**src/rtl/antilog.sv**
```systemverilog
// antilog: sequential base-2 antilogarithm.
//
// Converts an unsigned fixed-point log2 value into round(2^(number_i/32)).
// The integer part k selects a left-shift count and the fractional part f
// indexes a 32-entry table of 256 * 2^(f/32). The table entry is loaded
// into an accumulator and shifted left one bit per cycle, k times. The
// result is then rounded back to an integer.
//
// Latency is k+2 cycles from the accept edge to the edge that raises
// valid_o. The result is held under downstream backpressure.
//
// Ports
//   clk_i     in   1           clock, rising edge
//   rst_i     in   1           synchronous active-high reset
//   valid_i   in   1           number_i valid
//   ready_o   out  1           block can accept an operand (IDLE only)
//   number_i  in   DATA_WIDTH  log2 value, k = [DW-1:FRAC_BITS], f = [FRAC_BITS-1:0]
//   valid_o   out  1           number_o holds a new result
//   ready_i   in   1           downstream accepts the result
//   number_o  out  DATA_WIDTH  round(2^(number_i/2^FRAC_BITS)), saturated
module antilog #(
    parameter int DATA_WIDTH = 8,
    parameter int FRAC_BITS  = 5
) (
    input  logic                  clk_i,
    input  logic                  rst_i,
    input  logic                  valid_i,
    output logic                  ready_o,
    input  logic [DATA_WIDTH-1:0] number_i,
    output logic                  valid_o,
    input  logic                  ready_i,
    output logic [DATA_WIDTH-1:0] number_o
);

    localparam int INT_BITS = DATA_WIDTH - FRAC_BITS;
    localparam int ACC_W    = 16;
    localparam int LUT_W    = 9;

    // Largest representable output, widened to the rounding width
    localparam logic [ACC_W:0] MAX_OUT = (ACC_W+1)'((1 << DATA_WIDTH) - 1);

    typedef enum logic [1:0] {
        IDLE,
        LOAD,
        SHIFT,
        DONE
    } state_t;

    state_t                state;
    logic [DATA_WIDTH-1:0] operand;
    logic [ACC_W-1:0]      acc;
    logic [INT_BITS-1:0]   cnt;

    // round(256 * 2^(f/32)) for f = 0..31
    function automatic logic [LUT_W-1:0] frac_lut(input logic [4:0] f);
        logic [LUT_W-1:0] v;
        case (f)
            5'd0:    v = 9'd256;
            5'd1:    v = 9'd262;
            5'd2:    v = 9'd267;
            5'd3:    v = 9'd273;
            5'd4:    v = 9'd279;
            5'd5:    v = 9'd285;
            5'd6:    v = 9'd292;
            5'd7:    v = 9'd298;
            5'd8:    v = 9'd304;
            5'd9:    v = 9'd311;
            5'd10:   v = 9'd318;
            5'd11:   v = 9'd325;
            5'd12:   v = 9'd332;
            5'd13:   v = 9'd339;
            5'd14:   v = 9'd347;
            5'd15:   v = 9'd354;
            5'd16:   v = 9'd362;
            5'd17:   v = 9'd370;
            5'd18:   v = 9'd378;
            5'd19:   v = 9'd386;
            5'd20:   v = 9'd395;
            5'd21:   v = 9'd403;
            5'd22:   v = 9'd412;
            5'd23:   v = 9'd421;
            5'd24:   v = 9'd431;
            5'd25:   v = 9'd440;
            5'd26:   v = 9'd450;
            5'd27:   v = 9'd459;
            5'd28:   v = 9'd470;
            5'd29:   v = 9'd480;
            5'd30:   v = 9'd490;
            default: v = 9'd501;
        endcase
        return v;
    endfunction

    // Drop the 8 table fraction bits with round-half-up, then clamp to the
    // output range. The clamp cannot engage at the default widths
    // (max 501 << 7 rounds to 251), but it protects other parameterisations.
    function automatic logic [DATA_WIDTH-1:0] round_sat(input logic [ACC_W-1:0] a);
        logic [ACC_W:0] r;
        r = ({1'b0, a} + (ACC_W+1)'(128)) >> 8;
        if (r > MAX_OUT) begin
            return {DATA_WIDTH{1'b1}};
        end
        return r[DATA_WIDTH-1:0];
    endfunction

    always_ff @(posedge clk_i) begin
        if (rst_i) begin
            state    <= IDLE;
            ready_o  <= 1'b1;
            valid_o  <= 1'b0;
            number_o <= '0;
            operand  <= '0;
            acc      <= '0;
            cnt      <= '0;
        end else begin
            case (state)
                IDLE: begin
                    // ready_o is high throughout IDLE, so valid_i alone
                    // marks the handshake
                    if (valid_i) begin
                        operand <= number_i;
                        ready_o <= 1'b0;
                        state   <= LOAD;
                    end
                end
                LOAD: begin
                    acc   <= {{(ACC_W-LUT_W){1'b0}}, frac_lut(operand[FRAC_BITS-1:0])};
                    cnt   <= operand[DATA_WIDTH-1:FRAC_BITS];
                    state <= SHIFT;
                end
                SHIFT: begin
                    if (cnt != '0) begin
                        acc <= acc << 1;
                        cnt <= cnt - 1'b1;
                    end else begin
                        number_o <= round_sat(acc);
                        valid_o  <= 1'b1;
                        state    <= DONE;
                    end
                end
                DONE: begin
                    if (ready_i) begin
                        valid_o <= 1'b0;
                        ready_o <= 1'b1;
                        state   <= IDLE;
                    end
                end
                default: begin
                    state <= IDLE;
                end
            endcase
        end
    end

endmodule
```
**config.mk**
```make
export PLATFORM = ihp-sg13g2
export DESIGN_NAME = antilog
export DESIGN_NICKNAME = d
export VERILOG_FILES = /design/src/rtl/antilog.sv
export SDC_FILE = /design/constraint.sdc
export NUM_CORES = 1
export LEC_CHECK = 0
export BUFFER_PORTS_ARGS = -buffer_cell sg13g2_buf_2
export CAP_MARGIN = 40
export CORE_AREA = 24 24 114 117
export CTS_CLUSTER_SIZE = 7
export DETAILED_ROUTE_END_ITERATION = 16
export DIE_AREA = 0 0 138 141
export PLACE_DENSITY = 0.87
export SKIP_LAST_GASP = 1
export SLEW_MARGIN = 0
export SYNTH_ARGS = -nofsm -noshare
export SYNTH_HDL_FRONTEND = slang
export SYNTH_SLANG_ARGS = --single-unit
```
**constraint.sdc**
```tcl
create_clock -name clk_i -period 3.2 [get_ports clk_i]
set_input_delay 0.64 -clock clk_i [delete_from_list [all_inputs] [get_ports clk_i]]
set_output_delay 0.64 -clock clk_i [all_outputs]
set_load 0.01 [all_outputs]
```
Word-level counts from Yosys, hierarchy flattened --
Memory sizes are Yosys's and may differ from the RTL's. A register that Yosys moved wholly into a read port is not among the register bits. Index checks and enable logic that the tools add are counted.
Word-level totals: word-level logic and storage cells 52, input port bits 12, memories 1, register bits after elaboration 39, output and inout bits 10, memory bits (read-only) 256
Memory list:
- (name not given) | depth 32, width 8, read ports 1, clocked after memory_dff 1, wr ports 0, line 57 | case (f)
Cells by class: reduce and logical (&&, ||, !) cells 11, eq/ne operators 7, mux-type cells 22, magnitude comparators 1, bitwise logic cells 1, add/subtract/negate cells 2
Operators with widths (count):
- $pmux 16 s2 | 1
- $add 16x8->17 const B | 1
- $mux 16 | 1
- $mux 8 | 2
- $mux 5 | 2
- $gt 9x8->1 const B | 1
- $reduce_and 3->1 | 3
- $mux 1 | 8
- $ne 2x2->1 const B | 4
- $pmux 2 s4 | 1
- $mux 2 | 3
- $pmux 3 s2 | 1
- $reduce_and 2->1 | 3
- $reduce_bool 2->1 | 3
- $eq 2x2->1 const B | 2
- $pmux 1 s2 | 2
- $mux 3 | 1
- $reduce_bool 3->1 | 1
- $sub 3x1->3 const B | 1
- $eq 2x1->1 const B | 1
- $logic_not 2->1 | 1
- $not 1->1 | 1

Depth between registers and ports, before layout --
Gate-level depths: netlist (run 1).
word-level depth 7, gate-level depth with buffers 9, mapped depth without buffers 7

Worst setup path after synthesis (run 1) --
Ideal clock, no wire load.
path kind input-to-reg, start point input port number_i[4], end point register (tool-made name), stages 7, setup slack 1.683 ns, data required time 3.083 ns, data arrival time 1.400 ns, cell sequence buf_1 > nand2b_1 > nor4_1 > a21o_1 > nor2_1 > a221oi_1 > a21o_1
RTL lines:
- start: declaration | line 29 | input logic [DATA_WIDTH-1:0] number_i,

==> flow_summary.yaml, run 1 <==
job:
  drv_cap: 0
synth:
  ys_seq_elements: 47
  yosysUniqueCellTypes: 34
  yosys-top-cells-count: "dfrbpq_1 (47), a21oi_1 (35), nor2_1 (35), o21ai_1 (29)"
  synth_top_area_share_pct: 45.26
  syn_area_per_cell_um2: 15.37
  netlist_area_um2: 5088
  synth_warnings: 1
  synth.most_common_cell: "dfrbpq_1"
  ys.flop_type: "dfrbpq_1"
  yosysTopAreaCell: "dfrbpq_1"
  ys_seq_area_share_pct: 45.26
  syn_inst: 331
  synth.top_cells.by_area: "dfrbpq_1 (45%), a21oi_1 (6.2%), o21ai_1 (5.2%), nor2_1 (5.0%), mux2_1 (3.2%)"
grt:
  grt_remaining_overflow: 0
  grt_pass1_wl_um: 15570
  grtUsageTotal_pct: 6.889
  first_global_vias: 2591
  antenna_found_initial: 0
  grt_max_degree: 9
drt:
  routed_wl_um: 9216
  drcViolationCount: 0
  dr_wl_metal4_um: 715
  first_pass_iters: 4
  route.antenna.remaining_nets: 0
  metal2Wirelength_um: 4767
  drt_iter0_drc: 363
  dr_wl_metal3_um: 3733
  routed_via_density: 6.259
  wl_per_cell_um: 22.31
  via_count: 2585
cts:
  ctsHoldBuffers: 0
  cts_buffers: 9
  cts_resized: 0
  post_cts.repair.setup_buffers: 0
  clk_path_buf_depth: 2
  root_buffer: "buf_4"
  clk_latency_ps: 230
  path_clk_slew_ps: 50
  tritoncts: "built"
  clock_sinks: 47
  htreeDepth: 3
hold_path:
  hp-class: "reg2reg"
  hold_depth: 2
  min_to: "operand[7]"
  hold_start: "operand[7]"
placed_design:
  dp.cells: 403
  hpwlAfterDp_um: 6972
  dpl_cell_area_um2: 5552
  globalplace.congestion: 0.5007
  numPortBuffers: 21
timing:
  hold_violations: 0
  fin_crit_ps: 1818
  rsz0062_at_grt: "no"
  fin_crit_sh_pct: 56.81
  finalSetupTns_ps: 0
  setup_violations: 0
  fmax_ghz: 0.5500
  drv_fanout: 0
  worst_pin_slew_ps: 264.2
  maxSlewViolCount: 0
  skew_ps: 5.106
  relSlewSlack_pct: 89.46
critical_path:
  cp-start-kind: "flop"
  rr_worst_depth: 10
  critPathCaptureType: "flop"
  path_class: "reg2reg"
  regToRegSetupSlack_ps: 1380
  critPathMaxFanout: 8
  worst-endpoint-arrival_ps: 1940
  cp.required_ps: 3320
  r2r_start: "state[1]"
floorplanning:
  start_util_pct: 65.19
  die_w_um: 138
  core-area_um2: 7804
  rows: 23
  die_h_um: 141
  dieArea_um2: 19460
  taps: 0
  ioPinCount: 22
final_layout:
  final_core_utilization_pct: 72.89
  stdcell_count: 413
  multi_input_area_um2: 2440
  antenna_cells: 0
  design_area_um2: 5688
  area_growth_pct: 11.80
  n_fill_cell: 385
  seqCellArea_um2: 2302
  drive_gt1_share_pct: 9.201
  fin_nets: 426
pwr:
  total_power_uw: 1357
  ir_drop_v: 0.001425
  power_density_nw_per_um2: 238.5
  p_leak_uw: 0.1538
status:
  status: "completed"
-- stage by stage --
| step | hold WS, ps | setup slack (ps) |
|---|---|---|
| final | 305.1 | 1382 |
| after global routing | 326.0 | 1218 |
| after CTS | 305.2 | 1399 |
| after detailed placement | 292.7 | 1310 |
| after global placement | 286.4 | 1317 |
| after floorplan | 277.3 | 1683 |
-- cell type report --
type | instances | share of cell area [%]
flip-flops and latches | 47 | 40.48
clock buffers | 9 | 2.297
tie cells | 47 | 5.997
repair buffers | 49 | 6.922
multi-input cells | 247 | 42.90
inverters | 13 | 1.308
clock inverters | 1 | 0.09569
-- metal layers --
metal,share of wire (%),GRT usage (%),vias to the layer above
Metal2,52,19.13,1138
Metal1,-,-,1328
Metal5,0,0,-
Metal3,41,9.595,119
Metal4,7.8,0.09579,0
-- critical path: stages, from the launching register on --
cell      delay (ps)
dfrbpq_1         210
buf_1            160
or2_1            170
buf_1            170
nor2_2           150
buf_1            200
buf_1            190
nor3_1            80
a21oi_1           90
nand4_1          170
and3_1           110
-- power by group --
| group | switching, uW | internal, uW | total (uW) |
|---|---|---|---|
| sequential | 25.4 | 873 | 898 |
| clock | 124 | 104 | 228 |
| combinational | 138 | 92.1 | 230 |
| total | 287 | 1070 | 1360 |
-- worst max-delay path by stage --
stage                start  endpoint  slack [ps]  cells past startpoint
3_5_place_dp       valid_i      flop        1310                      9
6_report          state[1]      flop        1380                     10
2_1_floorplan  number_i[4]      flop        1680                      7
4_1_cts           state[1]      flop        1400                     10
5_1_grt           state[1]      flop        1220                     10
3_3_place_gp       valid_i      flop        1320                      9
-- logic make-up after synthesis --
family	Yosys count	share of synthesized area, %
buffers and inverters	36	6.634
other	1	0.1427
AOI/OAI and AO/OA	91	18.08
muxes	9	3.210
DFF	47	45.26
xor gates and xnor gates	4	1.141
and+or+nand+nor	143	25.54
-- layout by cell type, fill, tap and decap left out, types with 9 or more instances in the layout --
cell type,instances
a21oi_1,35
buf_2,21
buf_1,28
dfrbpq_1,47
buf_4,9
tiehi,47
nand2_1,17
o21ai_1,29
nand2b_1,12
mux2_1,9
nand3_1,14
nor2_1,35
nor2b_1,9
inv_1,12
nor3_1,17
a22oi_1,10
a21o_1,9
Power figures use the tool's default switching activity.
==> run 2, diff against run 1 <==
--- a/config.mk
+++ b/config.mk
@@ -7,11 +7,11 @@
 export LEC_CHECK = 0
 export BUFFER_PORTS_ARGS = -buffer_cell sg13g2_buf_2
 export CAP_MARGIN = 40
-export CORE_AREA = 24 24 114 117
+export CORE_AREA = 24 24 118 121
 export CTS_CLUSTER_SIZE = 7
 export DETAILED_ROUTE_END_ITERATION = 16
-export DIE_AREA = 0 0 138 141
-export PLACE_DENSITY = 0.87
+export DIE_AREA = 0 0 142 145
+export PLACE_DENSITY = 0.8
 export SKIP_LAST_GASP = 1
 export SLEW_MARGIN = 0
 export SYNTH_ARGS = -nofsm -noshare
==> constraint.sdc (replaced) <==
create_clock -name clk_i -period 1.75 [get_ports clk_i]
set_input_delay 0.35 -clock clk_i [delete_from_list [all_inputs] [get_ports clk_i]]
set_output_delay 0.35 -clock clk_i [all_outputs]
set_load 0.01 [all_outputs]
==> flow_summary.yaml, run 2 (synthesis results as in run 1) <==
drt:
  drt_iter0_drc: 261
  route.antenna.remaining_nets: 0
  routed_via_density: 6.115
  drcViolationCount: 0
  first_pass_iters: 4
  routed_wl_um: 8893
  wl_per_cell_um: 21.38
  via_count: 2544
cts:
  cts_resized: 0
  tritoncts: "built"
  root_buffer: "buf_4"
  clock_sinks: 47
  clk_latency_ps: 230
  ctsHoldBuffers: 0
  htreeDepth: 3
  cts_buffers: 9
  clk_path_buf_depth: 2
  path_clk_slew_ps: 50
  post_cts.repair.setup_buffers: 0
final_layout:
  n_fill_cell: 456
  drive_gt1_share_pct: 9.375
  antenna_cells: 0
  final_core_utilization_pct: 64.57
  area_growth_pct: 12.27
  stdcell_count: 416
  final_cell_mix: "dfrbpq_1 (47), tiehi (47), a21oi_1 (35), nor2_1 (35), buf_1 (30)"
  fin_nets: 429
critical_path:
  path_buf_inv: 3
  cp.required_ps: 1870
  r2r_start: "state[0]"
  cp_slowest_cell: "dfrbpq_1"
  cp-start-kind: "flop"
  crit_top_cell: "buf_1"
  critPathCaptureType: "flop"
  cp_cell_sequence: "or2_1, buf_1, nor4_2, nor2_2, inv_2, buf_1, mux2_1, a22oi_1, nand2b_1"
  cpLargestDelayFamily: "simple AND/OR/NAND/NOR gates"
  max_stage_delay_ps: 230
  path_class: "reg2reg"
  regToRegSetupSlack_ps: 290
  critPathMaxFanout: 7
  worst-endpoint-arrival_ps: 1570
  rr_worst_depth: 9
grt:
  grtUsageTotal_pct: 6.147
  use_metal2_pct: 15.76
  first_global_vias: 2511
  grt_max_degree: 9
  grtUsagemetal4_pct: 0.1543
  antenna_found_initial: 0
  grt_pass1_wl_um: 14720
  grt_use_metal3_pct: 9.325
  grt_busiest_layer: "Metal2"
  grt_remaining_overflow: 0
hold_path:
  hold_start: "number_i[7]"
  hold_depth: 3
  min_to: "operand[7]"
  hp-class: "in2reg"
floorplanning:
  die_h_um: 145
  start_util_pct: 57.52
  taps: 0
  die_w_um: 142
  dieArea_um2: 20590
  core-area_um2: 8845
  rows: 25
  ioPinCount: 22
timing:
  setup_violations: 0
  relSlewSlack_pct: 89.07
  finalSetupTns_ps: 0
  skew_ps: 2.630
  fin_crit_sh_pct: 83.26
  rsz0062_at_grt: "no"
  fmax_ghz: 0.6863
  maxSlewViolCount: 0
  worst_pin_slew_ps: 274.2
  drv_fanout: 0
  holdWs_ps: 292.1
  hold_violations: 0
  fin_crit_ps: 1457
placed_design:
  globalplace.congestion: 0.5001
  dp.cells: 406
  numPortBuffers: 21
  hpwlAfterDp_um: 6800
status:
  status: "completed"
pwr:
  power_density_nw_per_um2: 434.1
  p_leak_uw: 0.2183
  ir_drop_v: 0.002994
job:
  drv_cap: 0
## run 2: changes by cell type in the layout (fill, tap and decap cells not counted), sizes merged
cell,change
buf,+3
## run 2: worst max-delay path by stage
stage	endpoint	slack [ps]	cells after the start	from
2_1_floorplan	flop	520	7	number_i[4]
3_3_place_gp	flop	290	9	rst_i
3_5_place_dp	flop	260	9	rst_i
4_1_cts	acc[12]	310	8	state[1]
5_1_grt	acc[12]	170	8	state[1]
6_report	flop	290	9	state[0]
## run 2: metrics by stage
step,worst slack [ps],instance area [um^2],power (uW)
floorplan,523.1,5421,1988
global placement,286.5,5576,2064
detailed placement,261.8,5576,2073
CTS,314.9,5712,2489
global route,165.7,5712,2591
finish,292.9,5712,2479
## run 2: area by class of cell
type / count / area (um^2) / area share, %
flip-flops and latches: 47 / 2302 / 40.31
clock buffers: 9 / 130.6 / 2.287
repair buffers: 52 / 417.3 / 7.306
inverters: 13 / 74.39 / 1.302
clock inverters: 1 / 5.443 / 0.09530
multi-input cells: 247 / 2440 / 42.73
tie cells: 47 / 341.1 / 5.972
## run 2: routing by layer
layer	wire (um)	vias to the layer above
Metal2	4743	1130
Metal1	-	1335
Metal3	3724	77
Metal4	424	2
Metal5	0	-
## run 2: power breakdown
part / total (uW) / switching (uW) / internal, uW
combinational: 415 / 245 / 170
clock: 419 / 228 / 191
sequential: 1650 / 49.3 / 1600
total: 2480 / 522 / 1960
## run 2: tightest hold or removal path, stage by stage
cell and delay [ps]:
buf_2 60, nand2_1 30, a21oi_1 50
==> run 3, diff against run 2 <==
--- a/config.mk
+++ b/config.mk
@@ -7,11 +7,11 @@
 export LEC_CHECK = 0
 export BUFFER_PORTS_ARGS = -buffer_cell sg13g2_buf_2
 export CAP_MARGIN = 40
-export CORE_AREA = 24 24 118 121
+export CORE_AREA = 24 24 123 126
 export CTS_CLUSTER_SIZE = 7
 export DETAILED_ROUTE_END_ITERATION = 16
-export DIE_AREA = 0 0 142 145
-export PLACE_DENSITY = 0.8
+export DIE_AREA = 0 0 147 150
+export PLACE_DENSITY = 0.76
 export SKIP_LAST_GASP = 1
 export SLEW_MARGIN = 0
 export SYNTH_ARGS = -nofsm -noshare
==> constraint.sdc (replaced) <==
create_clock -name clk_i -period 1.2 [get_ports clk_i]
set_input_delay 0.24 -clock clk_i [delete_from_list [all_inputs] [get_ports clk_i]]
set_output_delay 0.24 -clock clk_i [all_outputs]
set_load 0.01 [all_outputs]
==> flow_summary.yaml, run 3 (synthesis results as in run 1) <==
status:
  status: "complete, but fails checks"
  violations: "setup timing"
placed_design:
  globalplace.congestion: 0.4875
  dpl_cell_area_um2: 5917
  hpwlAfterDp_um: 7566
  numPortBuffers: 21
critical_path:
  path_class: "reg2reg"
  cp.required_ps: 1310
  path_buf_inv: 1
  cp_slowest_cell: "dfrbpq_2"
  cp_cell_sequence: "nor2_2, buf_2, nand3_1, a21oi_2, nand2_1, a221oi_1, a21o_1"
  critPathCaptureType: "flop"
  critPathMaxFanout: 7
  cp-start-kind: "flop"
  cpLargestDelayFamily: "compound AO/OA/AOI/OAI gates"
  worst-endpoint-arrival_ps: 1310
  max_stage_delay_ps: 200
drt:
  routed_wl_um: 9623
  drcViolationCount: 0
  route.antenna.remaining_nets: 0
  wl_per_cell_um: 20.78
  drt_iter0_drc: 188
  first_pass_iters: 4
  via_count: 2675
  routed_via_density: 5.778
final_layout:
  drive_gt1_share_pct: 15.33
  area_growth_pct: 21.86
  antenna_cells: 0
  fin_nets: 476
  final_cell_mix: "buf_1 (62), tiehi (47), dfrbpq_1 (45), nor2_1 (35), buf_2 (34)"
  final_common_cell: "buf_1"
  design_area_um2: 6200
pwr:
  seq_power_share_pct: 64.1
  pwr-share-clk_pct: 16.2
  p_comb_share_pct: 19.8
  p_sw_share_pct: 21.17
  power_density_nw_per_um2: 601.7
  p_int_uw: 2940
  ir_drop_v: 0.004012
  p_leak_uw: 0.2452
  switching_power_uw: 789.7
timing:
  holdWs_ps: 189.3
  drv_fanout: 0
  fmax_ghz: 0.8325
  skew_ps: 6.127
  relSlewSlack_pct: 91.67
  rsz0062_at_grt: "yes"
  hold_violations: 0
  layout_setup_ws_ps: -1.233
  fin_crit_ps: 1201
  maxSlewViolCount: 0
  worst_pin_slew_ps: 208.8
  fin_crit_sh_pct: 100.1
  setup_violations: 1
cts:
  ctsHoldBuffers: 0
  tritoncts: "built"
  clk_latency_ps: 220
  root_buffer: "buf_4"
  path_clk_slew_ps: 50
  clk_path_buf_depth: 2
  htreeDepth: 3
  cts_buffers: 9
  clock_sinks: 47
floorplanning:
  ioPinCount: 22
  die_h_um: 150
  taps: 0
  start_util_pct: 52.35
  dieArea_um2: 22050
  rows: 26
  core-area_um2: 9718
  die_w_um: 147
job:
  drv_cap: 0
grt:
  grt_max_degree: 9
  grtUsageTotal_pct: 6.183
  antenna_found_initial: 0
  first_global_vias: 2651
  grt_remaining_overflow: 0
  grt_pass1_wl_um: 15760
hold_path:
  hp-class: "in2reg"
## run 3: cell count changes in the layout (fill, tap and decap cells not counted), sizes merged
cell | previous run | this run
buf | 61 | 108
## run 3: final timing paths
path	cells past startpoint	end	slack, ps	startpoint
max	7	flop	-1	state[1]
min	3	operand[6]	190	number_i[6]
max reg2reg	7	flop	-1	state[1]
min reg2reg	2	number_o[6]	310	number_o[6]
## run 3: timing repair
item                                    4_1_cts  5_1_grt
setup buffers                                 0        7
endpoints found under the setup margin        4       32
pin swaps                                     0       11
gates resized for setup                       5       17
## run 3: layout make-up
cell class                      count  area [um^2]
Multi-Input combinational cell    247         2511
Fill cell                         517         3518
Clock inverter                      1        5.443
Timing Repair Buffer               99        829.2
Sequential cell                    47         2306
Inverter                           13        76.20
Clock buffer                        9        130.6
Tie cell                           47        341.1
## run 3: worst register-to-register path, stage by stage (launching register included)
cell and delay (ps):
dfrbpq_2 200, nor2_2 120, buf_2 120, nand3_1 100, a21oi_2 180, nand2_1 80, a221oi_1 170, a21o_1 100
## run 3: per-layer routing
metal	track usage, %	wire, um	up-vias	share of wire (%)
Metal5	0	37	-	0.38
Metal1	-	-	1425	-
Metal2	16.18	5065	1155	53
Metal4	0.4471	645	3	6.7
Metal3	9.075	3873	92	40
## run 3: power groups by stage
| stage | clock network [uW] | registers [uW] | logic (uW) |
|---|---|---|---|
| 6_report | 604 | 2390 | 737 |
| 5_1_grt | 693 | 2400 | 823 |
| 4_1_cts | 630 | 2390 | 688 |
| 3_5_place_dp | 0 | 2410 | 678 |
| 3_3_place_gp | 0 | 2410 | 663 |
| 2_1_floorplan | 0 | 2410 | 492 |
## run 3: stage by stage
| step | total power, uW | cells | util [%] | setup TNS [ps] | setup slack, ps |
|---|---|---|---|---|---|
| after detailed placement | 3092 | 446 | 60.89 | -62.47 | -29.99 |
| after CTS | 3705 | 456 | 62.51 | -7.669 | -7.669 |
| after global placement | 3075 | 446 | 60.89 | -9.054 | -9.054 |
| after floorplan | 2899 | 377 | - | 0 | 37.06 |
| final | 3730 | 463 | 63.80 | -1.233 | -1.233 |
| after global routing | 3916 | 463 | 63.80 | -589.6 | -95.17 |
